File: src/rtl/fifo_rd_ctrl.sv
// Read-side consumer for the async FIFO: pops fixed-length bursts (or drains after an idle
// timeout) into a 2-entry output buffer driving a registered valid/ready stream.
// Optional statistics outputs (word_cnt, burst_cnt) are enabled by defining FIFO_RD_CTRL_STATS_EN.
module fifo_rd_ctrl #(
   parameter int unsigned DSIZE     = 8,
   parameter int unsigned ASIZE     = 4,
   parameter int unsigned BURST_LEN = 4,
   parameter int unsigned TMO_CYC   = 64,
   parameter int unsigned TMO_W     = 8
) (
   input  logic             rclk,
   input  logic             rrst_n,
   input  logic             fifo_empty,
   input  logic             fifo_near_empty,
   input  logic [DSIZE-1:0] fifo_rdata,
   output logic             fifo_ren,
   input  logic             flush,
   input  logic             out_ready,
   output logic             out_valid,
   output logic [DSIZE-1:0] out_data,
   output logic             out_last,
`ifdef FIFO_RD_CTRL_STATS_EN
   output logic [15:0]      word_cnt,
   output logic [15:0]      burst_cnt,
`endif
   output logic             busy
);

   localparam logic [ASIZE:0]   BurstLen = (ASIZE+1)'(BURST_LEN);
   localparam logic [ASIZE:0]   RemOne   = (ASIZE+1)'(1);
   localparam bit               TmoEn    = (TMO_CYC != 0);
   localparam logic [TMO_W-1:0] TmoLast  = TmoEn ? TMO_W'(TMO_CYC - 1) : '0;

   typedef enum logic [1:0] {StIdle, StBurst, StDrain} state_e;

   state_e           state_q;
   logic [ASIZE:0]   burst_rem_q;
   logic [TMO_W-1:0] tmo_q;
   logic [1:0]       cnt_q;
   logic [DSIZE-1:0] head_data_q;
   logic             head_last_q;
   logic [DSIZE-1:0] tail_data_q;
   logic             tail_last_q;

   logic pop;
   logic xfer;
   logic last_tag;
   logic go_burst;
   logic go_drain;

   always_comb begin
      pop = rrst_n && !flush && !fifo_empty && !cnt_q[1] &&
            ((state_q == StBurst) || (state_q == StDrain));
      xfer     = (cnt_q != 2'd0) && out_ready;
      last_tag = (state_q == StDrain) || (burst_rem_q == RemOne);
      go_burst = (state_q == StIdle) && !fifo_empty && !fifo_near_empty;
      go_drain = (state_q == StIdle) && !fifo_empty && TmoEn && (tmo_q == TmoLast);
   end

   assign fifo_ren  = pop;
   assign out_valid = (cnt_q != 2'd0);
   assign out_data  = head_data_q;
   assign out_last  = head_last_q;
   assign busy      = (state_q != StIdle) || (cnt_q != 2'd0);

   always_ff @(posedge rclk) begin
      if (!rrst_n) begin
         state_q     <= StIdle;
         burst_rem_q <= '0;
         tmo_q       <= '0;
         cnt_q       <= 2'd0;
         head_data_q <= '0;
         head_last_q <= 1'b0;
         tail_data_q <= '0;
         tail_last_q <= 1'b0;
      end else if (flush) begin
         // Buffered words are discarded; the FIFO contents stay for the next burst.
         state_q     <= StIdle;
         burst_rem_q <= '0;
         tmo_q       <= '0;
         cnt_q       <= 2'd0;
      end else begin
         case (state_q)
            StIdle: begin
               if (go_burst) begin
                  state_q     <= StBurst;
                  burst_rem_q <= BurstLen;
               end else if (go_drain) begin
                  state_q <= StDrain;
               end
            end
            StBurst: begin
               if (pop) begin
                  burst_rem_q <= burst_rem_q - RemOne;
                  if (burst_rem_q == RemOne) begin
                     state_q <= StIdle;
                  end
               end
            end
            StDrain: begin
               if (fifo_empty) begin
                  state_q <= StIdle;
               end
            end
            default: state_q <= StIdle;
         endcase

         // Idle timer only runs while data sits unclaimed in IDLE; it saturates.
         if ((state_q != StIdle) || fifo_empty || go_burst || go_drain) begin
            tmo_q <= '0;
         end else if (tmo_q != '1) begin
            tmo_q <= tmo_q + TMO_W'(1);
         end

         if (pop && ((cnt_q == 2'd0) || xfer)) begin
            head_data_q <= fifo_rdata;
            head_last_q <= last_tag;
         end else if (pop) begin
            tail_data_q <= fifo_rdata;
            tail_last_q <= last_tag;
         end else if (xfer && (cnt_q == 2'd2)) begin
            head_data_q <= tail_data_q;
            head_last_q <= tail_last_q;
         end

         cnt_q <= cnt_q + 2'(pop) - 2'(xfer);
      end
   end

`ifdef FIFO_RD_CTRL_STATS_EN
   always_ff @(posedge rclk) begin
      if (!rrst_n || flush) begin
         word_cnt  <= 16'd0;
         burst_cnt <= 16'd0;
      end else if (xfer) begin
         word_cnt <= word_cnt + 16'd1;
         if (head_last_q) begin
            burst_cnt <= burst_cnt + 16'd1;
         end
      end
   end
`endif

endmodule
File: config.mk
export PLATFORM = ihp-sg13g2
export DESIGN_NAME = fifo_rd_ctrl
export DESIGN_NICKNAME = d
export VERILOG_FILES = /design/src/rtl/fifo_rd_ctrl.sv
export SDC_FILE = /design/constraint.sdc
export NUM_CORES = 1
export LEC_CHECK = 0
export BUFFER_PORTS_ARGS = -buffer_cell sg13g2_buf_2
export CAP_MARGIN = 5
export CELL_PAD_IN_SITES_DETAIL_PLACEMENT = 0
export CELL_PAD_IN_SITES_GLOBAL_PLACEMENT = 2
export CORE_MARGIN = 17
export CORE_UTILIZATION = 41
export CTS_CLUSTER_DIAMETER = 30
export DETAILED_ROUTE_END_ITERATION = 12
export PLACE_DENSITY_LB_ADDON = 0.1
export SETUP_SLACK_MARGIN = 0.02
export SYNTH_ARGS = -nofsm -noshare
export SYNTH_HDL_FRONTEND = slang
export SYNTH_SLANG_ARGS = --single-unit
File: constraint.sdc
create_clock -name rclk -period 3.1 [get_ports rclk]
set_clock_uncertainty 0.1 [all_clocks]
set_input_delay 0.155 -clock rclk [delete_from_list [all_inputs] [get_ports rclk]]
set_output_delay 0.155 -clock rclk [all_outputs]
set_load 0.05 [all_outputs]
==> Word level (Yosys, flattened, before mapping) <==
Index checks and enable logic that the tools add are counted.
{ "op_classes": {"add_sub_neg": 4, "reduce_logical": 33, "mux": 15, "bitwise_logic": 3, "n_eq_ne": 12} }
{ "ops": {"columns": ["operator", "n"], "rows": [
  ["$mux 8", 3],
  ["$logic_and 1x1->1", 10],
  ["$mux 2", 5],
  ["$mux 5", 2],
  ["$pmux 5 s2", 1],
  ["$reduce_and 3->1", 3],
  ["$add 8x1->8 const B", 1],
  ["$eq 8x6->1 const B", 1],
  ["$ne 8x8->1 const B", 1],
  ["$reduce_bool 2->1", 4],
  ["$logic_or 1x1->1", 7],
  ["$ne 2x2->1 const B", 3],
  ["$pmux 2 s3", 1],
  ["$eq 5x1->1 const B", 1],
  ["$sub 5x1->5 const B", 1],
  ["$eq 2x2->1 const B", 2],
  ["$logic_not 1->1", 4],
  ["$logic_not 2->1", 2],
  ["$ne 2x1->1 const B", 2],
  ["$reduce_and 4->1", 1],
  ["$mux 1", 3],
  ["$ne 3x3->1 const B", 1],
  ["$not 1->1", 3],
  ["$reduce_or 3->1", 1],
  ["4 further kinds", 4]
]} }
{ "word_totals": {"regBits": 35, "out_inout_bits": 12, "wordCells": 75} }

==> Depth between registers and ports, before layout <==
Gate-level depths: netlist of run 1.
{ "depth": {"ltp_word": 8, "mapped_depth": 8, "mapped_depth_nobuf": 5} }

==> Least setup slack after synthesis of run 1 <==
OpenSTA, ideal clock, no wires.
{ "synth_timing": {"kind": "register to register", "startpoint": "reg state_q[1]", "endpoint": "reg state_q[1]", "path_buffers": 2, "setup_time_ns": 0.132, "synth_period_minus_slack_ns": 1.179, "path_stages_with_launch": 8, "t_arrival_ns": 0.947, "slack_ns": 1.921, "cell_sequence": "dfrbpq_1 buf_8 xor2_1 and3_1 buf_1 nand2_1 nand3_1 a221oi_1"} }
{ "synth_between": {"elab_chain_cells": 5} }
{ "synth_rtl": {"columns": ["item", "line", "text"], "rows": [
  ["from (decl)", "36", "state_e state_q;"],
  ["from (signal assigned)", "68", "state_q <= StIdle;"],
  ["from (signal assigned)", "78", "state_q <= StIdle;"],
  ["from (signal assigned)", "86", "state_q <= StBurst;"],
  ["$eq 2x1->1 or $eq 2x2->1 (tied branches)", "53", "((state_q == StBurst) || (state_q == StDrain));"],
  ["$logic_or 1x1->1 (*)", "53", null],
  ["$logic_and 1x1->1 (*)", "52", "pop = rrst_n && !flush && !fifo_empty && !cnt_q[1] &&"],
  ["via fifo_ren", "16", "output logic fifo_ren,"],
  ["$ne 2x2->1 (no line) (*)", null, null],
  ["$reduce_and 4->1 (no line) (*)", null, null]
]} }
The timed path passes the listed nets; every way through them passes the cells marked *.
A chain may end at the register's enable or synchronous reset.

==> Worst setup path after layout of run 1 <==
{ "layout_timing": {"startpoint": "reg cnt_q[0]", "endpoint": "reg tail_data_q[5]"} }
{ "layout_between": {"elab_chain_cells": 6} }
{ "layout_rtl": {"columns": ["item", "line", "text"], "rows": [
  ["from (decl)", "39", "logic [1:0] cnt_q;"],
  ["from (signal assigned)", "126", "cnt_q <= cnt_q + 2'(pop) - 2'(xfer);"],
  ["$reduce_bool 2->1", "54", "xfer = (cnt_q != 2'd0) && out_ready;"],
  ["$logic_and 1x1->1", "54", null],
  ["$logic_or 1x1->1 (*)", "115", "if (pop && ((cnt_q == 2'd0) || xfer)) begin"],
  ["$logic_and 1x1->1 (*)", "115", null],
  ["$not 1->1 (no line) (*)", null, null],
  ["$reduce_and 3->1 (no line) (*)", null, null],
  ["to (signal assigned)", "119", "tail_data_q <= fifo_rdata;"],
  ["to (decl)", "42", "logic [DSIZE-1:0] tail_data_q;"]
]} }
Every way passes the cells marked *; elsewhere a longest branch is shown, timed or not.

==> impl_metrics.ini, run 1 <==
[power_and_ir_drop]
leakage_uw = 0.258
p_sw_uw = 131
p_per_area_nw_per_um2 = 216
internal_power_uw = 735
power_frac_comb_pct = 3.8
p_seq_share_pct = 70.9
power.share.clock_pct = 25.3
sw_frac_of_total_pct = 15.2
peakVddDrop_mv = 3.21

[critical_path]
cp-start-kind = flop
crit_fanout = 8
cp_top_family = simple AND/OR/NAND/NOR gates
cp_num_buf_inv = 1
cp-end-kind = flop
cpPeakStageDelay_ps = 280
cp_data_required_time_ps = 3100
cpMaxStageDelayCell = nand4_1
cp.arrival_ps = 1420
path_cells = nor2b_1, nand4_1, buf_1, mux2_1, and2_1
critPathKind = reg -> reg

[sta]
drv_fanout = 0
tightest_slew_ps = 467
slew_headroom_pct = 81.4
min_period_ps = 1420
hold_violations = 0
period_share_pct = 45.8
slew_viol_final = 0
fmax_mhz = 704
rsz0062_at_grt = false
tns_ps = 0
holdWs_ps = 25.7
setup_viol = 0

[cts]
clock-sinks = 35
cts_tree = built
clk_latency_ps = 220
clk_pin_slew_ps = 40
cts-resized-gates = 0
postCtsHoldBufs = 0
htree_levels = 3
cts_buffer_depth = 2
cts_root_buf = buf_4
cts_setup_buffers = 0
numCtsBuffers = 9

[logic_synthesis]
yosys-top-cells-count = 35 x dfrbpq_1, 31 x a21oi_1, 21 x nor2_1
synth.distinct_cells = 32
synth_area_um2 = 3450
synthCells = 210
synth_warnings = 1
ys.flop_type = dfrbpq_1
synth_top_area_share_pct = 49.7
ys_ff_latch = 35
ys_seq_area_share_pct = 49.7
ys_top_cells_by_area = dfrbpq_1 50%, a21oi_1 8.2%, mux2_1 5.3%, o21ai_1 4.7%, nor2_1 4.4%
synth.avg_cell_area_um2 = 16.4
synth.most_common_cell = dfrbpq_1
yosysTopAreaCell = dfrbpq_1

[routing]
firstDrtPassIters = 4
wl_per_cell_um = 19.2
detail-route-antenna-nets = 0
routed-via-count = 1509
drcViolationCount = 0
drt-initial-drc-count = 61
viasPerCell = 5.33
wl_um = 5420

[floorplanning]
die_h_um = 126
io_pins = 26
die-area_um2 = 15800
core-area_um2 = 7930
tapCellCount = 0
start_util_pct = 43.5
die_width_um = 126
rows = 23

[global_route]
grt.overflow.total = 0
antenna_found_initial = 0
grt_pass1_wl_um = 8830
track_usage_pct = 5.12
grt_pass1_vias = 1576
grt_max_degree = 9

[placed_design]
dp_hpwl_um = 4230
place_congestion = 0.484
portBuffers = 25

[layout]
synthToLayoutAreaGrowth_pct = 16.0
fillers = 470
fin_nets = 294
ff_latch_area_um2 = 1710
drive_gt1_share_pct = 13.8
antenna_cells = 0
multiInputGateArea_um2 = 1490

[flow_run]
cap_violations = 0

[hold_path]
hold_path.class = in -> reg

[outcome]
status = complete, no violations
power by group through the flow:
stage / Clock, uW / Sequential (uW) / Combinational, uW
after floorplan: 0 / 622 / 20.1
after global placement: 0 / 621 / 33.6
after detailed placement: 0 / 621 / 32.8
after CTS: 228 / 613 / 32.9
after global routing: 247 / 613 / 37.7
final: 219 / 614 / 33.1
layout by cell type (no fill, tap or decap):
cell	n
nor2b_1	4
or2_1	3
or3_1	1
nor3_2	1
buf_1	11
and4_1	2
nor4_1	4
nand3b_1	3
buf_2	25
a21oi_1	31
nand3_1	5
a21o_1	1
xnor2_1	1
nor4_2	2
a221oi_1	1
nor2_1	21
inv_1	20
o21ai_1	18
nor2_2	1
nor3_1	8
mux2_1	10
nand2_1	9
buf_4	9
nand2b_1	3
tiehi	35
nor2b_2	1
and2_1	11
nand4_1	3
dfrbpq_1	35
and3_1	2
xor2_1	2
final cells by class:
| cell class | count | area share, % |
|---|---|---|
| sequential | 35 | 42.8 |
| multi-input combinational | 148 | 37.2 |
| timing repair buffer | 36 | 7.66 |
| tie | 35 | 6.35 |
| clock buffer | 9 | 3.26 |
| inverter | 15 | 2.04 |
| clock inverter | 5 | 0.680 |
per-stage QoR:
step	instance area, um2	setup WS, ps	power (uW)	cells	utilization (%)
after floorplan	3700	1920	642	244	-
after global placement	3840	1700	655	269	48.5
after detailed placement	3840	1660	654	269	48.5
after CTS	4000	1650	874	283	50.5
after global routing	4000	1560	898	283	50.5
final	4000	1680	866	283	50.5
final timing paths:
kind | from | end | slack [ps] | cells past startpoint
max | cnt_q[0] | tail_data_q[5] | 1680 | 5
min | fifo_rdata[7] | out_data[7] | 30 | 3
min reg2reg | out_last | out_last | 200 | 2
max reg2reg | cnt_q[0] | tail_data_q[5] | 1680 | 5
flip-flops by register name, summed over array words and instances, names as in the netlist:
register,flops
burst_rem_q,5
cnt_q,2
out_data,8
out_last,1
state_q,2
tail_data_q,8
tail_last_q,1
tmo_q,8
worst reg2reg max path: cells and delay by family (launching register included):
kind                   cells  stage delay (ps)
AND/OR/NAND/NOR            3              540
flip-flops                 1              250
buffers and inverters      1              240
multiplexers               1              180
cell families after synthesis:
logic type / count (synthesis) / share of synthesized area (%)
compound gates: 51 / 13.7
xor+xnor: 3 / 1.26
buf+inv: 26 / 6.94
flops: 35 / 49.7
mux: 10 / 5.26
other cells: 1 / 0.210
simple gates: 84 / 22.9
per-layer routing:
layer,up-vias,global-route usage [%],wire length [um]
Metal1,857,-,-
Metal2,640,12.2,2820
Metal3,12,8.68,2520
Metal4,0,0,78
Metal5,-,0,0
Note: power is estimated with default switching activity, not from simulation.
==> inputs of run 2 (changes only) <==
--- a/config.mk
+++ b/config.mk
@@ -5,12 +5,13 @@
 export SDC_FILE = /design/constraint.sdc
 export NUM_CORES = 1
 export LEC_CHECK = 0
+export ABC_AREA = 1
 export BUFFER_PORTS_ARGS = -buffer_cell sg13g2_buf_2
 export CAP_MARGIN = 5
 export CELL_PAD_IN_SITES_DETAIL_PLACEMENT = 0
 export CELL_PAD_IN_SITES_GLOBAL_PLACEMENT = 2
 export CORE_MARGIN = 17
-export CORE_UTILIZATION = 41
+export CORE_UTILIZATION = 33
 export CTS_CLUSTER_DIAMETER = 30
 export DETAILED_ROUTE_END_ITERATION = 12
 export PLACE_DENSITY_LB_ADDON = 0.1
==> constraint.sdc (replaced) <==
create_clock -name rclk -period 1.15 [get_ports rclk]
set_clock_uncertainty 0.1 [all_clocks]
set_input_delay 0.0575 -clock rclk [delete_from_list [all_inputs] [get_ports rclk]]
set_output_delay 0.0575 -clock rclk [all_outputs]
set_load 0.05 [all_outputs]
==> run 2 against run 1 <==
  * Via count grew 13%
  * Global-route usage down 0.26 points
  * Worst setup slack lost 1700 ps
  * Register-to-register slack lost 1700 ps
  * Sequential power rose to 2.7 times the previous value
  * Clock power increased to 2.7 times the previous value
  * Cell area increased by 15%
  * Wire length up 13%
  * Critical path depth rose by 3
  * Largest power group unchanged
==> impl_metrics.ini, run 2 <==
[outcome]
status = complete, no violations

[logic_synthesis]
yosys-top-cells-count = 52 x nand2_1, 40 x inv_1, 35 x dfrbpq_1
ys_top_cells_by_area = dfrbpq_1 50%, nand2_1 11%, a21oi_1 7.1%, inv_1 6.3%, nor2_1 6.3%
synthCells = 249
synth.avg_cell_area_um2 = 13.8
ys.flop_type = dfrbpq_1
synth_warnings = 1
synth.most_common_cell = nand2_1
ys_seq_area_share_pct = 49.8
synth.distinct_cells = 21
synth_area_um2 = 3440
synth_top_area_share_pct = 49.8
ys_ff_latch = 35
yosysTopAreaCell = dfrbpq_1

[flow_run]
cap_violations = 0

[layout]
antenna_cells = 0
synthToLayoutAreaGrowth_pct = 34.1
fillers = 650
fin_nets = 370
drive_gt1_share_pct = 25.1
final_cell_mix = 39 x inv_1, 39 x nand2_1, 35 x tiehi

[cts]
cts_root_buf = buf_4
htree_levels = 3
clk_pin_slew_ps = 40
clk_latency_ps = 230
clock-sinks = 35
numCtsBuffers = 9
cts_buffer_depth = 2
cts_tree = built

[global_route]
grt_pass1_vias = 1777
track_usage_pct = 4.85
grt_max_degree = 9
antenna_found_initial = 0
grt.overflow.total = 0
grt_pass1_wl_um = 9810

[routing]
detail-route-antenna-nets = 0
wl_um = 6110
routed-via-count = 1704
firstDrtPassIters = 4
drcViolationCount = 0
wl_per_cell_um = 17.0
viasPerCell = 4.75
drt-initial-drc-count = 70

[floorplanning]
die-area_um2 = 18500
core-area_um2 = 10000
die_width_um = 136
die_h_um = 136
rows = 26
io_pins = 26
tapCellCount = 0
start_util_pct = 34.4

[placed_design]
portBuffers = 25
place_worst_setup_slack_ps = -39.1
dp_hpwl_um = 4660
place_congestion = 0.463

[critical_path]
worstSetupStartpoint = state_q[1]
cpPeakStageDelay_ps = 200
critPathCapture = out_data[4]
cp_data_required_time_ps = 1160
cpMaxStageDelayCell = dfrbpq_2
cp.arrival_ps = 1160
r2r_cells = 8
rr_endpoint = out_data[4]
critPathKind = reg -> reg
path_cells = xnor2_1, nor2b_1, nand3_1, buf_4, buf_8, o21ai_1, nor2_2, nor2_2
cp-start-kind = flop
crit_fanout = 8
reg2reg_slack_ps = 2
timing.rr.start = state_q[1]
cp-end-kind = flop
crit_path_frequent_cell = nor2_2

[sta]
slew_headroom_pct = 91.9
slew_viol_final = 0
setup_viol = 0
setup_ws_ps = 1.83
period_share_pct = 99.8
min_period_ps = 1150
drv_fanout = 0
fmax_mhz = 871
rsz0062_at_grt = true
tns_ps = 0
tightest_slew_ps = 204
hold_violations = 0

[hold_path]
hold_path.class = in -> reg

[power_and_ir_drop]
p_seq_share_pct = 68.5
p_sw_uw = 398
internal_power_uw = 2030
peakVddDrop_mv = 9.07
p_per_area_nw_per_um2 = 525
power.share.clock_pct = 24.8
leakage_uw = 0.352
power_frac_comb_pct = 6.8
sw_frac_of_total_pct = 16.4
## run 2: cell types whose count changed in the layout (fill, tap and decap cells not counted), moves of 8 or more
cell / delta
dlygate4sd3_1: +8
nand2_2: +18
and2_1: -10
buf_1: +13
mux2_1: -10
nand2_1: +30
inv_1: +19
nor2_2: +9
## run 2: final cells by class
class | instances | area (um2) | area share (%)
Clock buffer | 9 | 131 | 2.83
Clock inverter | 5 | 27.2 | 0.590
Inverter | 40 | 232 | 5.03
Multi-Input combinational cell | 165 | 1500 | 32.5
Sequential cell | 35 | 1720 | 37.2
Tie cell | 35 | 254 | 5.50
Timing Repair Buffer | 70 | 753 | 16.3
## run 2: critical path: cells and delay by family, from the launching register on
family,cells,cell delay [ps]
and+or+nand+nor,4,270
DFF,1,200
buffers and inverters,2,190
AOI/OAI and AO/OA,1,160
xor gates and xnor gates,1,100
## run 2: power by group through the flow
stage          Sequential, uW  Clock, uW  Combinational (uW)
3_5_place_dp             1680          0                 127
3_3_place_gp             1680          0                 128
4_1_cts                  1660        626                 149
6_report                 1660        600                 164
5_1_grt                  1660        685                 183
2_1_floorplan            1680          0                75.5
## run 2: logic make-up (layout without fill, tap and decap cells)
logic type                after synthesis  in the layout  share of synthesized area [%]
and+or+nand+nor                       112            112                           25.8
AOI/OAI and AO/OA                      49             49                           12.9
buffers and inverters                  48            124                           9.54
DFF                                    35             35                           49.8
xor gates and xnor gates                4              4                           1.69
other                                   1             35                          0.211
## run 2: what timing repair did
item	4_1_cts	5_1_grt
pin swaps	6	11
resized for setup	16	34
setup buffers	4	4
endpoints found under the setup margin	20	32
hold buffers	8	0
cloned	0	0
endpoints found under the hold margin	8	0
## run 2: how the worst min path moves through the flow
stage / start / end / slack [ps] / depth (start not counted)
final: rrst_n / tail_data_q[3] / 20 / 4
after CTS: rrst_n / tail_data_q[3] / 10 / 4
after global placement: fifo_rdata[0] / tail_data_q[0] / 150 / 3
after floorplan: fifo_rdata[0] / tail_data_q[0] / 70 / 2
after detailed placement: fifo_rdata[2] / tail_data_q[2] / 150 / 3
after global routing: rrst_n / tail_data_q[3] / 8 / 4
## run 2: layer usage
layer   wire length [um]  vias up  part of all wire (%)  track usage (%)
Metal5                 0        -                     0                0
Metal4                92        0                   1.5                0
Metal3              2810       10                    46             8.29
Metal2              3200      708                    52             11.5
Metal1                 -      986                     -                -
## run 2: stage by stage
| step | util [%] | cells | cell area, um2 | total power, uW | hold slack [ps] |
|---|---|---|---|---|---|
| after floorplan | - | 283 | 3690 | 1760 | 70.4 |
| after global placement | 40.7 | 329 | 4070 | 1810 | 148 |
| after detailed placement | 40.7 | 329 | 4070 | 1810 | 154 |
| after CTS | 44.5 | 355 | 4450 | 2430 | 11.1 |
| after global routing | 46.2 | 359 | 4620 | 2530 | 7.86 |
| final | 46.2 | 359 | 4620 | 2420 | 16.3 |
